==> src/rtl/anc_pkg.sv <==
// Shared types and arithmetic helpers for the adaptive noise canceller LMS engine.
// Holds the adaptation FSM encoding, width derivations and the saturating clamp.
package anc_pkg;

  typedef enum logic [1:0] {
    IDLE   = 2'd0,
    UPDATE = 2'd1,
    COMMIT = 2'd2
  } lms_state_t;

  function automatic int acc_width(input int dbs, input int frac_bits);
    return dbs + frac_bits;
  endfunction

  // Complex product x*conj(e): each real product needs 2*dbs bits, the sum one more.
  function automatic int prod_width(input int dbs);
    return 2 * dbs + 1;
  endfunction

  function automatic logic signed [63:0] sat(input logic signed [63:0] value, input int width);
    logic signed [63:0] hi;
    logic signed [63:0] lo;
    hi = (64'sd1 <<< (width - 1)) - 64'sd1;
    lo = -(64'sd1 <<< (width - 1));
    if (value > hi) return hi;
    if (value < lo) return lo;
    return value;
  endfunction

endpackage

==> src/rtl/lms_tap_mac.sv <==
// Combinational complex LMS tap update: acc + (x * conj(e)) >>> MU_SHIFT, saturated.
// A single instance is time-shared across all taps by the adaptation FSM.
module lms_tap_mac
  import anc_pkg::*;
#(
  parameter int DATA_BUS_SIZE = 11,
  parameter int MU_SHIFT      = 10,
  parameter int FRAC_BITS     = 8,
  localparam int ACC_W        = DATA_BUS_SIZE + FRAC_BITS
) (
  input  logic signed [DATA_BUS_SIZE-1:0] x_re_i,
  input  logic signed [DATA_BUS_SIZE-1:0] x_im_i,
  input  logic signed [DATA_BUS_SIZE-1:0] e_re_i,
  input  logic signed [DATA_BUS_SIZE-1:0] e_im_i,
  input  logic signed [ACC_W-1:0]         acc_re_i,
  input  logic signed [ACC_W-1:0]         acc_im_i,
  output logic signed [ACC_W-1:0]         acc_re_o,
  output logic signed [ACC_W-1:0]         acc_im_o
);

  localparam int PROD_W = prod_width(DATA_BUS_SIZE);
  localparam int SUM_W  = ((ACC_W > PROD_W) ? ACC_W : PROD_W) + 1;

  logic signed [PROD_W-1:0] xr_w, xi_w, er_w, ei_w;
  logic signed [PROD_W-1:0] p_re, p_im, d_re, d_im;
  logic signed [SUM_W-1:0]  sum_re, sum_im;

  assign xr_w = PROD_W'(x_re_i);
  assign xi_w = PROD_W'(x_im_i);
  assign er_w = PROD_W'(e_re_i);
  assign ei_w = PROD_W'(e_im_i);

  // Multiplying by conj(e) flips the sign of the eQ cross terms.
  assign p_re = xr_w * er_w + xi_w * ei_w;
  assign p_im = xi_w * er_w - xr_w * ei_w;

  assign d_re = p_re >>> MU_SHIFT;
  assign d_im = p_im >>> MU_SHIFT;

  assign sum_re = SUM_W'(acc_re_i) + SUM_W'(d_re);
  assign sum_im = SUM_W'(acc_im_i) + SUM_W'(d_im);

  assign acc_re_o = ACC_W'(sat(64'(sum_re), ACC_W));
  assign acc_im_o = ACC_W'(sat(64'(sum_im), ACC_W));

endmodule

==> src/rtl/lms_coeff_update.sv <==
// Complex LMS coefficient engine: latches the error on each sample strobe, then updates
// one tap per cycle and commits the whole coefficient set to the FIR in a single cycle.
module lms_coeff_update
  import anc_pkg::*;
#(
  parameter int DATA_BUS_SIZE = 11,
  parameter int TAPS          = 3,
  parameter int MU_SHIFT      = 10,
  parameter int FRAC_BITS     = 8
) (
  input  logic                                  clock,
  input  logic                                  reset,
  input  logic                                  sigEnable,
  input  logic                                  adaptEnable,
  input  logic                                  coefClear,
  input  logic signed [DATA_BUS_SIZE-1:0]       signal_I,
  input  logic signed [DATA_BUS_SIZE-1:0]       signal_Q,
  input  logic signed [DATA_BUS_SIZE-1:0]       desired_I,
  input  logic signed [DATA_BUS_SIZE-1:0]       desired_Q,
  input  logic signed [DATA_BUS_SIZE-1:0]       filtered_I,
  input  logic signed [DATA_BUS_SIZE-1:0]       filtered_Q,
  output logic [TAPS-1:0][DATA_BUS_SIZE-1:0]    firCoefficient_I,
  output logic [TAPS-1:0][DATA_BUS_SIZE-1:0]    firCoefficient_Q,
  output logic signed [DATA_BUS_SIZE-1:0]       error_I,
  output logic signed [DATA_BUS_SIZE-1:0]       error_Q,
  output logic                                  busy,
  output logic                                  update_done,
  output logic                                  overrun
);

  localparam int DBS   = DATA_BUS_SIZE;
  localparam int ACC_W = acc_width(DBS, FRAC_BITS);
  localparam int KW    = $clog2(TAPS);
  localparam logic [KW-1:0] K_LAST = KW'(TAPS - 1);

  lms_state_t state_q, state_d;
  logic [KW-1:0] k_q, k_d;
  logic signed [DBS-1:0] err_re_q, err_re_d, err_im_q, err_im_d;
  logic signed [DBS-1:0] xr_q [TAPS];
  logic signed [DBS-1:0] xr_d [TAPS];
  logic signed [DBS-1:0] xi_q [TAPS];
  logic signed [DBS-1:0] xi_d [TAPS];
  logic signed [ACC_W-1:0] accr_q [TAPS];
  logic signed [ACC_W-1:0] accr_d [TAPS];
  logic signed [ACC_W-1:0] acci_q [TAPS];
  logic signed [ACC_W-1:0] acci_d [TAPS];
  logic signed [DBS-1:0] coefr_q [TAPS];
  logic signed [DBS-1:0] coefr_d [TAPS];
  logic signed [DBS-1:0] coefi_q [TAPS];
  logic signed [DBS-1:0] coefi_d [TAPS];
  logic overrun_q, overrun_d;

  logic signed [DBS:0]     diff_re, diff_im;
  logic signed [DBS-1:0]   mac_xr, mac_xi;
  logic signed [ACC_W-1:0] mac_accr, mac_acci, mac_newr, mac_newi;

  assign diff_re = (DBS+1)'(desired_I) - (DBS+1)'(filtered_I);
  assign diff_im = (DBS+1)'(desired_Q) - (DBS+1)'(filtered_Q);

  // Tap k pairs with x[n-(TAPS-1-k)], so the last tap sees the newest sample.
  always_comb begin
    mac_xr   = '0;
    mac_xi   = '0;
    mac_accr = '0;
    mac_acci = '0;
    for (int k = 0; k < TAPS; k++) begin
      if (k_q == KW'(k)) begin
        mac_xr   = xr_q[TAPS-1-k];
        mac_xi   = xi_q[TAPS-1-k];
        mac_accr = accr_q[k];
        mac_acci = acci_q[k];
      end
    end
  end

  lms_tap_mac #(
    .DATA_BUS_SIZE(DBS),
    .MU_SHIFT     (MU_SHIFT),
    .FRAC_BITS    (FRAC_BITS)
  ) u_mac (
    .x_re_i  (mac_xr),
    .x_im_i  (mac_xi),
    .e_re_i  (err_re_q),
    .e_im_i  (err_im_q),
    .acc_re_i(mac_accr),
    .acc_im_i(mac_acci),
    .acc_re_o(mac_newr),
    .acc_im_o(mac_newi)
  );

  always_comb begin
    state_d   = state_q;
    k_d       = k_q;
    err_re_d  = err_re_q;
    err_im_d  = err_im_q;
    xr_d      = xr_q;
    xi_d      = xi_q;
    accr_d    = accr_q;
    acci_d    = acci_q;
    coefr_d   = coefr_q;
    coefi_d   = coefi_q;
    overrun_d = overrun_q;
    if (coefClear) begin
      state_d   = IDLE;
      k_d       = '0;
      overrun_d = 1'b0;
      for (int k = 0; k < TAPS; k++) begin
        accr_d[k]  = '0;
        acci_d[k]  = '0;
        coefr_d[k] = '0;
        coefi_d[k] = '0;
      end
    end else begin
      case (state_q)
        IDLE: begin
          if (sigEnable) begin
            err_re_d = DBS'(sat(64'(diff_re), DBS));
            err_im_d = DBS'(sat(64'(diff_im), DBS));
            xr_d[0]  = signal_I;
            xi_d[0]  = signal_Q;
            for (int j = 1; j < TAPS; j++) begin
              xr_d[j] = xr_q[j-1];
              xi_d[j] = xi_q[j-1];
            end
            if (adaptEnable) begin
              state_d = UPDATE;
              k_d     = '0;
            end
          end
        end
        UPDATE: begin
          for (int k = 0; k < TAPS; k++) begin
            if (k_q == KW'(k)) begin
              accr_d[k] = mac_newr;
              acci_d[k] = mac_newi;
            end
          end
          if (k_q == K_LAST) state_d = COMMIT;
          else k_d = k_q + 1'b1;
          if (sigEnable) overrun_d = 1'b1;
        end
        COMMIT: begin
          for (int k = 0; k < TAPS; k++) begin
            coefr_d[k] = accr_q[k][ACC_W-1 -: DBS];
            coefi_d[k] = acci_q[k][ACC_W-1 -: DBS];
          end
          state_d = IDLE;
          if (sigEnable) overrun_d = 1'b1;
        end
        default: state_d = IDLE;
      endcase
    end
  end

  always_ff @(posedge clock or posedge reset) begin
    if (reset) begin
      state_q   <= IDLE;
      k_q       <= '0;
      err_re_q  <= '0;
      err_im_q  <= '0;
      overrun_q <= 1'b0;
      for (int k = 0; k < TAPS; k++) begin
        xr_q[k]    <= '0;
        xi_q[k]    <= '0;
        accr_q[k]  <= '0;
        acci_q[k]  <= '0;
        coefr_q[k] <= '0;
        coefi_q[k] <= '0;
      end
    end else begin
      state_q   <= state_d;
      k_q       <= k_d;
      err_re_q  <= err_re_d;
      err_im_q  <= err_im_d;
      overrun_q <= overrun_d;
      xr_q      <= xr_d;
      xi_q      <= xi_d;
      accr_q    <= accr_d;
      acci_q    <= acci_d;
      coefr_q   <= coefr_d;
      coefi_q   <= coefi_d;
    end
  end

  always_comb begin
    for (int k = 0; k < TAPS; k++) begin
      firCoefficient_I[k] = coefr_q[k];
      firCoefficient_Q[k] = coefi_q[k];
    end
  end

  assign error_I     = err_re_q;
  assign error_Q     = err_im_q;
  assign busy        = (state_q != IDLE);
  assign update_done = (state_q == COMMIT) && !coefClear;
  assign overrun     = overrun_q;

endmodule

==> config.mk <==
export PLATFORM = asap7
export DESIGN_NAME = lms_coeff_update
export DESIGN_NICKNAME = d
export VERILOG_FILES = /design/src/rtl/anc_pkg.sv /design/src/rtl/lms_tap_mac.sv /design/src/rtl/lms_coeff_update.sv
export SDC_FILE = /design/constraint.sdc
export NUM_CORES = 2
export LEC_CHECK = 0
export ABC_CLOCK_PERIOD_IN_PS = 1565
export BUFFER_PORTS_ARGS = -buffer_cell BUFx2_ASAP7_75t_R
export CORE_UTILIZATION = 55
export CORNER = BC
export DETAILED_ROUTE_END_ITERATION = 10
export PLACE_DENSITY = 0.74
export SYNTH_ARGS = -nofsm -noshare
export SYNTH_HDL_FRONTEND = slang
export SYNTH_SLANG_ARGS = --single-unit
==> constraint.sdc <==
# times in ps, capacitances in fF
create_clock -name clock -period 1565 [get_ports clock]
set_clock_uncertainty 15 [all_clocks]
set_input_delay 78.25 -clock clock [delete_from_list [all_inputs] [get_ports clock]]
set_output_delay 78.25 -clock clock [all_outputs]
set_load 0.5 [all_outputs]
[Yosys cells after proc, flatten, opt, wreduce, memory -nomap -nowiden]
Index checks and enable logic that the tools add are counted.
Cells by class
  bitwise operators: 1
  multipliers: 4
  muxes and demuxes: 79
  reductions and logical operators: 21
  magnitude comparators: 8
  equal/unequal tests: 8
  add/sub/neg operators: 7
Operators by type and width (number)
  2-to-1 mux 19 bit: 20
  2-to-1 mux 57 bit: 4
  2-to-1 mux 11 bit: 14
  2-to-1 mux 33 bit: 4
  multiplier 11 x 11 -> 22 bit: 4
  adder 19 x 13 -> 20 bit: 2
  greater-than comparator 20 x 19 -> 1 bit (second input constant): 2
  < comparator 20 x 19 -> 1 bit (second input constant): 2
  2-to-1 mux 1 bit: 27
  greater-than comparator 12 x 11 -> 1 bit (second input constant): 2
  < comparator 12 x 11 -> 1 bit (second input constant): 2
  subtractor 11 x 11 -> 12 bit: 2
  adder 22 x 22 -> 23 bit: 1
  subtractor 22 x 22 -> 23 bit: 1
  2-to-1 mux 2 bit: 8
  nonzero test 2 bit: 8
  inequality test 3 bit (second input constant): 4
  one-hot mux 2 bit (2 select lines): 2
  AND reduction 2 bit: 4
  AND reduction 3 bit: 2
  == test 2 x 1 -> 1 bit (second input constant): 2
  == test 2 bit (second input constant): 2
  logical NOT 2 bit: 2
  AND reduction 4 bit: 1
  other kinds (6): 6
Storage, ports and cells
  input port bits: 71
  register bits after elaboration: 273
  word-level logic and storage cells: 151
  output and inout bits: 91

[Depth between registers and ports, before layout]
  depth after elaboration: 15
  mapped depth: 52
  depth with buffers taken out: 41

[By module]
Synthesis repeated with hierarchy kept, for this count alone.
Second synthesis, totals
  cells, all modules: 4370
  area, all modules: 527.504 um^2
By module, submodules not included
  lms_tap_mac: cells an instance 2992, instances 1, seq. area each 0.000 um^2, area an instance 319.389 um^2
  lms_coeff_update: cells an instance 1378, instances 1, seq. area each 103.489 um^2, area an instance 208.115 um^2

[Worst setup path before layout]
OpenSTA, ideal clock, no wires.
  path type: reg2reg
  from: register k_q[1]
  to: register accr_q[21] (netlist name)
  period minus slack after synthesis: 1220.2 ps
  library setup time: 14.7 ps
  path slack: 344.8 ps
  cell stages (with the launch flop): 51
  data required time: 1535.3 ps
  arrival time: 1190.6 ps
  buffers on the path: 10
  path through: DFFASRHQNx1 > BUFx3 > BUFx2 > BUFx2 > BUFx2 > BUFx2 > BUFx2 > BUFx2 > AND2x2 > AO21x1 > OA21x2 > BUFx2 > BUFx2 > NOR2x1 > FAx1 > INVx1 > FAx1 > INVx1 > (+15 left out) > MAJx2 > OA221x2 > OR2x2 > MAJx2 > MAJx2 > MAJx2 > MAJx2 > MAJx2 > MAJx2 > XOR2x2 > XOR2x2 > OA211x2 > AO211x2 > OA211x2 > AO221x1 > BUFx2 > AND4x1 > OA21x2
Between the ends
  longest elaborated chain between the ends: 15
  elaborated cells between the ends (all ways): 29
  classes of those cells: 2 x add/sub; 2 x mul; 2 x order compare; 2 x eq/ne; 18 x mux; 3 x reduce/logical
Ends and longest elaborated chain
  from (decl): RTL line lms_coeff_update.sv:37  | logic [KW-1:0] k_q, k_d;
  from (signal assigned): RTL line lms_coeff_update.sv:172  | k_q <= k_d;
  logical NOT 2 bit: RTL line lms_coeff_update.sv:67  | if (k_q == KW'(k)) begin
  2-to-1 mux 11 bit (3 in a row): RTL line lms_coeff_update.sv:67
  multiplier 11 x 11 -> 22 bit: RTL line lms_tap_mac.sv:34  | assign p_re = xr_w * er_w + xi_w * ei_w;
  adder 22 x 22 -> 23 bit: RTL line lms_tap_mac.sv:34
  adder 19 x 13 -> 20 bit: RTL line lms_tap_mac.sv:40  | assign sum_re = SUM_W'(acc_re_i) + SUM_W'(d_re);
  < comparator 20 x 19 -> 1 bit: RTL line anc_pkg.sv:26  | if (value < lo) return lo;
  2-to-1 mux 1 bit (2 in a row): RTL line anc_pkg.sv:26
  2-to-1 mux 19 bit: RTL line anc_pkg.sv:27  | return value;
  2-to-1 mux 19 bit: RTL line anc_pkg.sv:26
  2-to-1 mux 19 bit: RTL line lms_coeff_update.sv:133  | if (k_q == KW'(k)) begin
  2-to-1 mux 57 bit: RTL line lms_coeff_update.sv:114  | case (state_q)
  2-to-1 mux 57 bit: RTL line lms_coeff_update.sv:103  | if (coefClear) begin
  to (signal assigned): RTL line lms_coeff_update.sv:178  | accr_q <= accr_d;
  to (decl): RTL line lms_coeff_update.sv:43  | logic signed [ACC_W-1:0] accr_q [TAPS];
Several ways; a longest one is shown, not always the timed one. The select of a mux whose other input is x is not followed.
A chain may end at the register's enable or synchronous reset.

[Worst setup path in the final report]
  from: register k_q[0]
  to: register accr_q[24] (netlist name)
The elaborated chain is that of the path after synthesis.

==> reports/metrics.csv <==
stage,metric,value,unit
run_status,status,"complete, but fails checks",
run_status,violations,slew limit,
min_path,min_path_type,in -> async,
sta,maxSlewViolCount,32,
logic_synthesis,ys_types,51,
clock_network,post-cts-setup-buffers,0,
finish,area.growth.synth_to_final,4.603,%
drt,final_antenna_net_count,0,
logic_synthesis,async_reset_ff_share,100.0,%
grt,grt_max_degree,129,
sta,max_slew.worst_pin.slew,341.7,ps
clock_network,clock_sinks,273,
finish,drive_above_1_share,30.28,%
clock_network,htreeDepth,1,
place,post-place-ws,314.7,ps
logic_synthesis,synth-seq-area-share,20.33,%
drt,drt_iter0_markers,1009,
clock_network,cts_buffers,16,
run,max_cap_viol_count,0,
sta,holdWs,3.098,ps
critical_path,cp_slowest_cell,AND2x2,
critical_path,endpoint_kind,flip-flop,
clock_network,cts-root-buf,BUFx8,
sta,hold_viol,0,
floorplanning,die_height,32.42,µm
floorplanning,die_w,32.42,µm
logic_synthesis,yosysWarnings,1,
sta,relSlewSlack,-6.791,%
grt,grt_overflow_total,0,
finish,diodes,0,
clock_network,cts_resized,0,
critical_path,cp_max_fo,42,
place,place.gp.congestion,0.6350,
logic_synthesis,synth_seq_cells,273,
logic_synthesis,synthesis.area,509.0,µm²
sta,setup_slack,293.0,ps
critical_path,start_kind,flip-flop,
clock_network,ctsHoldBuffers,0,
floorplanning,start_util,55.46,%
drt,vias,35620,
sta,min_period,1272,ps
critical_path,critPathArrivalTime,1316,ps
critical_path,required,1609,ps
clock_network,cts.path.max_buffers,3,
sta,finalCritPeriodShare,81.28,%
place,io_buffer_count,161,
floorplanning,placementRows,112,
drt,drc_errors,0,
critical_path,cpPeakStageDelay,82,ps
floorplanning,io_pins,162,
logic_synthesis,synth.avg_cell_area,0.1219,µm²
clock_network,clk_pin_slew,15,ps
clock_network,clock_latency,70,ps
sta,max_freq,0.7861,GHz
place,dpl.hpwl,8.929,mm
drt,viasPerCell,7.563,
logic_synthesis,synthCells,4176,
grt,grt.total_usage,13.60,%
sta,setup_tns,0,ps
sta,finalSetupViolCount,0,
drt,dr.pass1.iters,6,
floorplanning,die_area,1051,µm²
grt,grt_pass1_wl,18.13,mm
floorplanning,core,917.7,µm²
critical_path,critical_path_class,reg -> reg,
finish,nNetsFinal,4995,
drt,detail_route.wl_per_cell,2.494,µm
sta,rsz0062_at_grt,no,
clock_network,cts_tree,built,
logic_synthesis,ys.flop_type,DFFASRHQNx1,
grt,grt_pass1_vias,32600,
drt,drt-total-wl,11.75,mm
-- registers in the layout (all words and copies together), names as in the netlist --
| signal | flops |
|---|---|
| state_q | 2 |
| firCoefficient_Q | 33 |
| k_q | 2 |
| error_Q | 11 |
| xi_q | 33 |
| overrun | 1 |
| accr_q | 57 |
| firCoefficient_I | 33 |
| xr_q | 33 |
| error_I | 11 |
| acci_q | 57 |
-- cells by family (layout without fill, tap and decap cells) --
logic type / after synthesis / in the layout / share of synthesized area, %
other: 1 / 273 / 0.008594
buffers and inverters: 1188 / 1169 / 11.58
adders and majority gates: 582 / 582 / 22.19
xor gates and xnor gates: 332 / 332 / 10.47
and+or+nand+nor: 1128 / 1128 / 19.76
DFF: 273 / 273 / 20.33
AOI/OAI and AO/OA: 672 / 672 / 15.66
-- final cells by class --
cell class / instances / area [µm²]
clock buffers: 21 / 5.788
fillers: 4900 / 385.3
well taps: 281 / 8.194
flip-flops and latches: 273 / 103.5
inverters: 964 / 42.25
clock inverters: 4 / 0.6124
multi-input cells: 2714 / 346.6
tie cells: 273 / 11.94
repair buffers: 180 / 13.52
-- final timing paths --
check	slack, ps	endpoint	start	depth (start not counted)
setup reg to reg	293	accr_q[24]$_DFFE_PP0P_	k_q[0]$_DFFE_PP0P_	40
hold / removal	3	error_I[8]$_DFFE_PP0P_	reset	2
setup / recovery	293	accr_q[24]$_DFFE_PP0P_	k_q[0]$_DFFE_PP0P_	40
hold reg to reg	21	firCoefficient_I[11]$_DFFE_PP0P_	accr_q[27]$_DFFE_PP0P_	1
max in group asynchronous	1197	firCoefficient_Q[32]$_DFFE_PP0P_	reset	5
min in group clock	9	xr_q[27]$_DFFE_PP0P_	signal_I[5]	2
-- cells in the final DEF (no fill, tap or decap), types with 8 or more instances in the layout --
cell         netlist  final
INVx1            961    960
FAx1             502    502
AND2x2           278    278
DFFASRHQNx1      273    273
TIEHIx1            1    273
NOR2x1           257    257
NAND2x1          225    225
XNOR2x2          222    222
OR2x2            170    170
BUFx2            215    162
AO21x1           149    148
OA21x2           145    145
XOR2x2           106    106
OAI22x1           88     88
MAJx2             80     80
AOI21x1           72     72
OR3x1             59     57
AND3x1            56     56
OA211x2           51     51
OA22x2            49     49
OR4x1             34     34
OAI21x1           33     33
AND4x1            31     30
AO221x1           22     22
BUFx3              5     17
AOI22x1           16     16
BUFx16f            0     14
AO22x1             8      8
-- metrics by stage --
step | util, % | area (µm²) | cells
2_1_floorplan | - | 520.9 | 4448
3_3_place_gp | 57.32 | 526.0 | 4685
3_5_place_dp | 57.32 | 526.0 | 4685
4_1_cts | 58.02 | 532.4 | 4710
5_1_grt | 58.02 | 532.4 | 4710
6_report | 58.02 | 532.4 | 4710
-- worst max-delay path: cells and delay by family (launching register included) --
family | cells | cell delay (ps)
compound gates | 7 | 252
xor+xnor | 2 | 61
simple gates | 9 | 256
flops | 1 | 46
fa+ha+maj | 16 | 466
buf+inv | 6 | 132
-- per-layer routing --
layer	up-vias	wire (µm)	track usage, %	share of wire (%)
M7	-	0	0	0
M6	0	6	0	0.051
M5	8	240	1.724	2.0
M4	211	1932	3.852	16
M3	3169	5832	28.06	50
M2	20330	3734	32.80	32
M1	11900	-	-	-
-- cells in the mapped netlist (2+ instances only) --
| cell type | number | share of area [%] |
|---|---|---|
| INVx1 | 961 | 8.3 |
| XOR2x2 | 106 | 3.3 |
| NAND2x1 | 225 | 3.9 |
| OAI21x1 | 33 | 0.76 |
| OR2x2 | 170 | 2.9 |
| AOI22x1 | 16 | 0.46 |
| INVx2 | 2 | 0.023 |
| AOI21x1 | 72 | 1.6 |
| AOI221x1 | 3 | 0.12 |
| AND2x4 | 3 | 0.086 |
| AND4x1 | 31 | 0.62 |
| AO32x1 | 7 | 0.16 |
| AND3x1 | 56 | 0.96 |
| AO32x2 | 2 | 0.052 |
| NAND3x1 | 2 | 0.063 |
| OA21x2 | 145 | 2.9 |
| BUFx6f | 4 | 0.11 |
| AND2x2 | 278 | 4.8 |
| NOR2x1 | 257 | 4.4 |
| AND5x1 | 3 | 0.069 |
| OAI22x1 | 88 | 2.5 |
| DFFASRHQNx1 | 273 | 20 |
| AO221x1 | 22 | 0.63 |
| XNOR2x1 | 3 | 0.10 |
| OA211x2 | 51 | 1.2 |
| OA22x2 | 49 | 1.4 |
| OR5x1 | 3 | 0.069 |
| OR3x1 | 59 | 1.0 |
| NOR3x1 | 6 | 0.19 |
| FAx1 | 502 | 20 |
| OR4x1 | 34 | 0.68 |
| AOI211x1 | 6 | 0.21 |
| AO211x2 | 7 | 0.32 |
| BUFx3 | 5 | 0.086 |
| AO22x1 | 8 | 0.21 |
| AO21x1 | 149 | 2.6 |
| MAJx2 | 80 | 2.1 |
| BUFx2 | 215 | 3.1 |
| OA31x2 | 7 | 0.30 |
| XNOR2x2 | 222 | 7.0 |
Power is left out: the tool's default activity adds up to more than one toggle a clock period on the data nets, which glitch-free logic cannot reach.
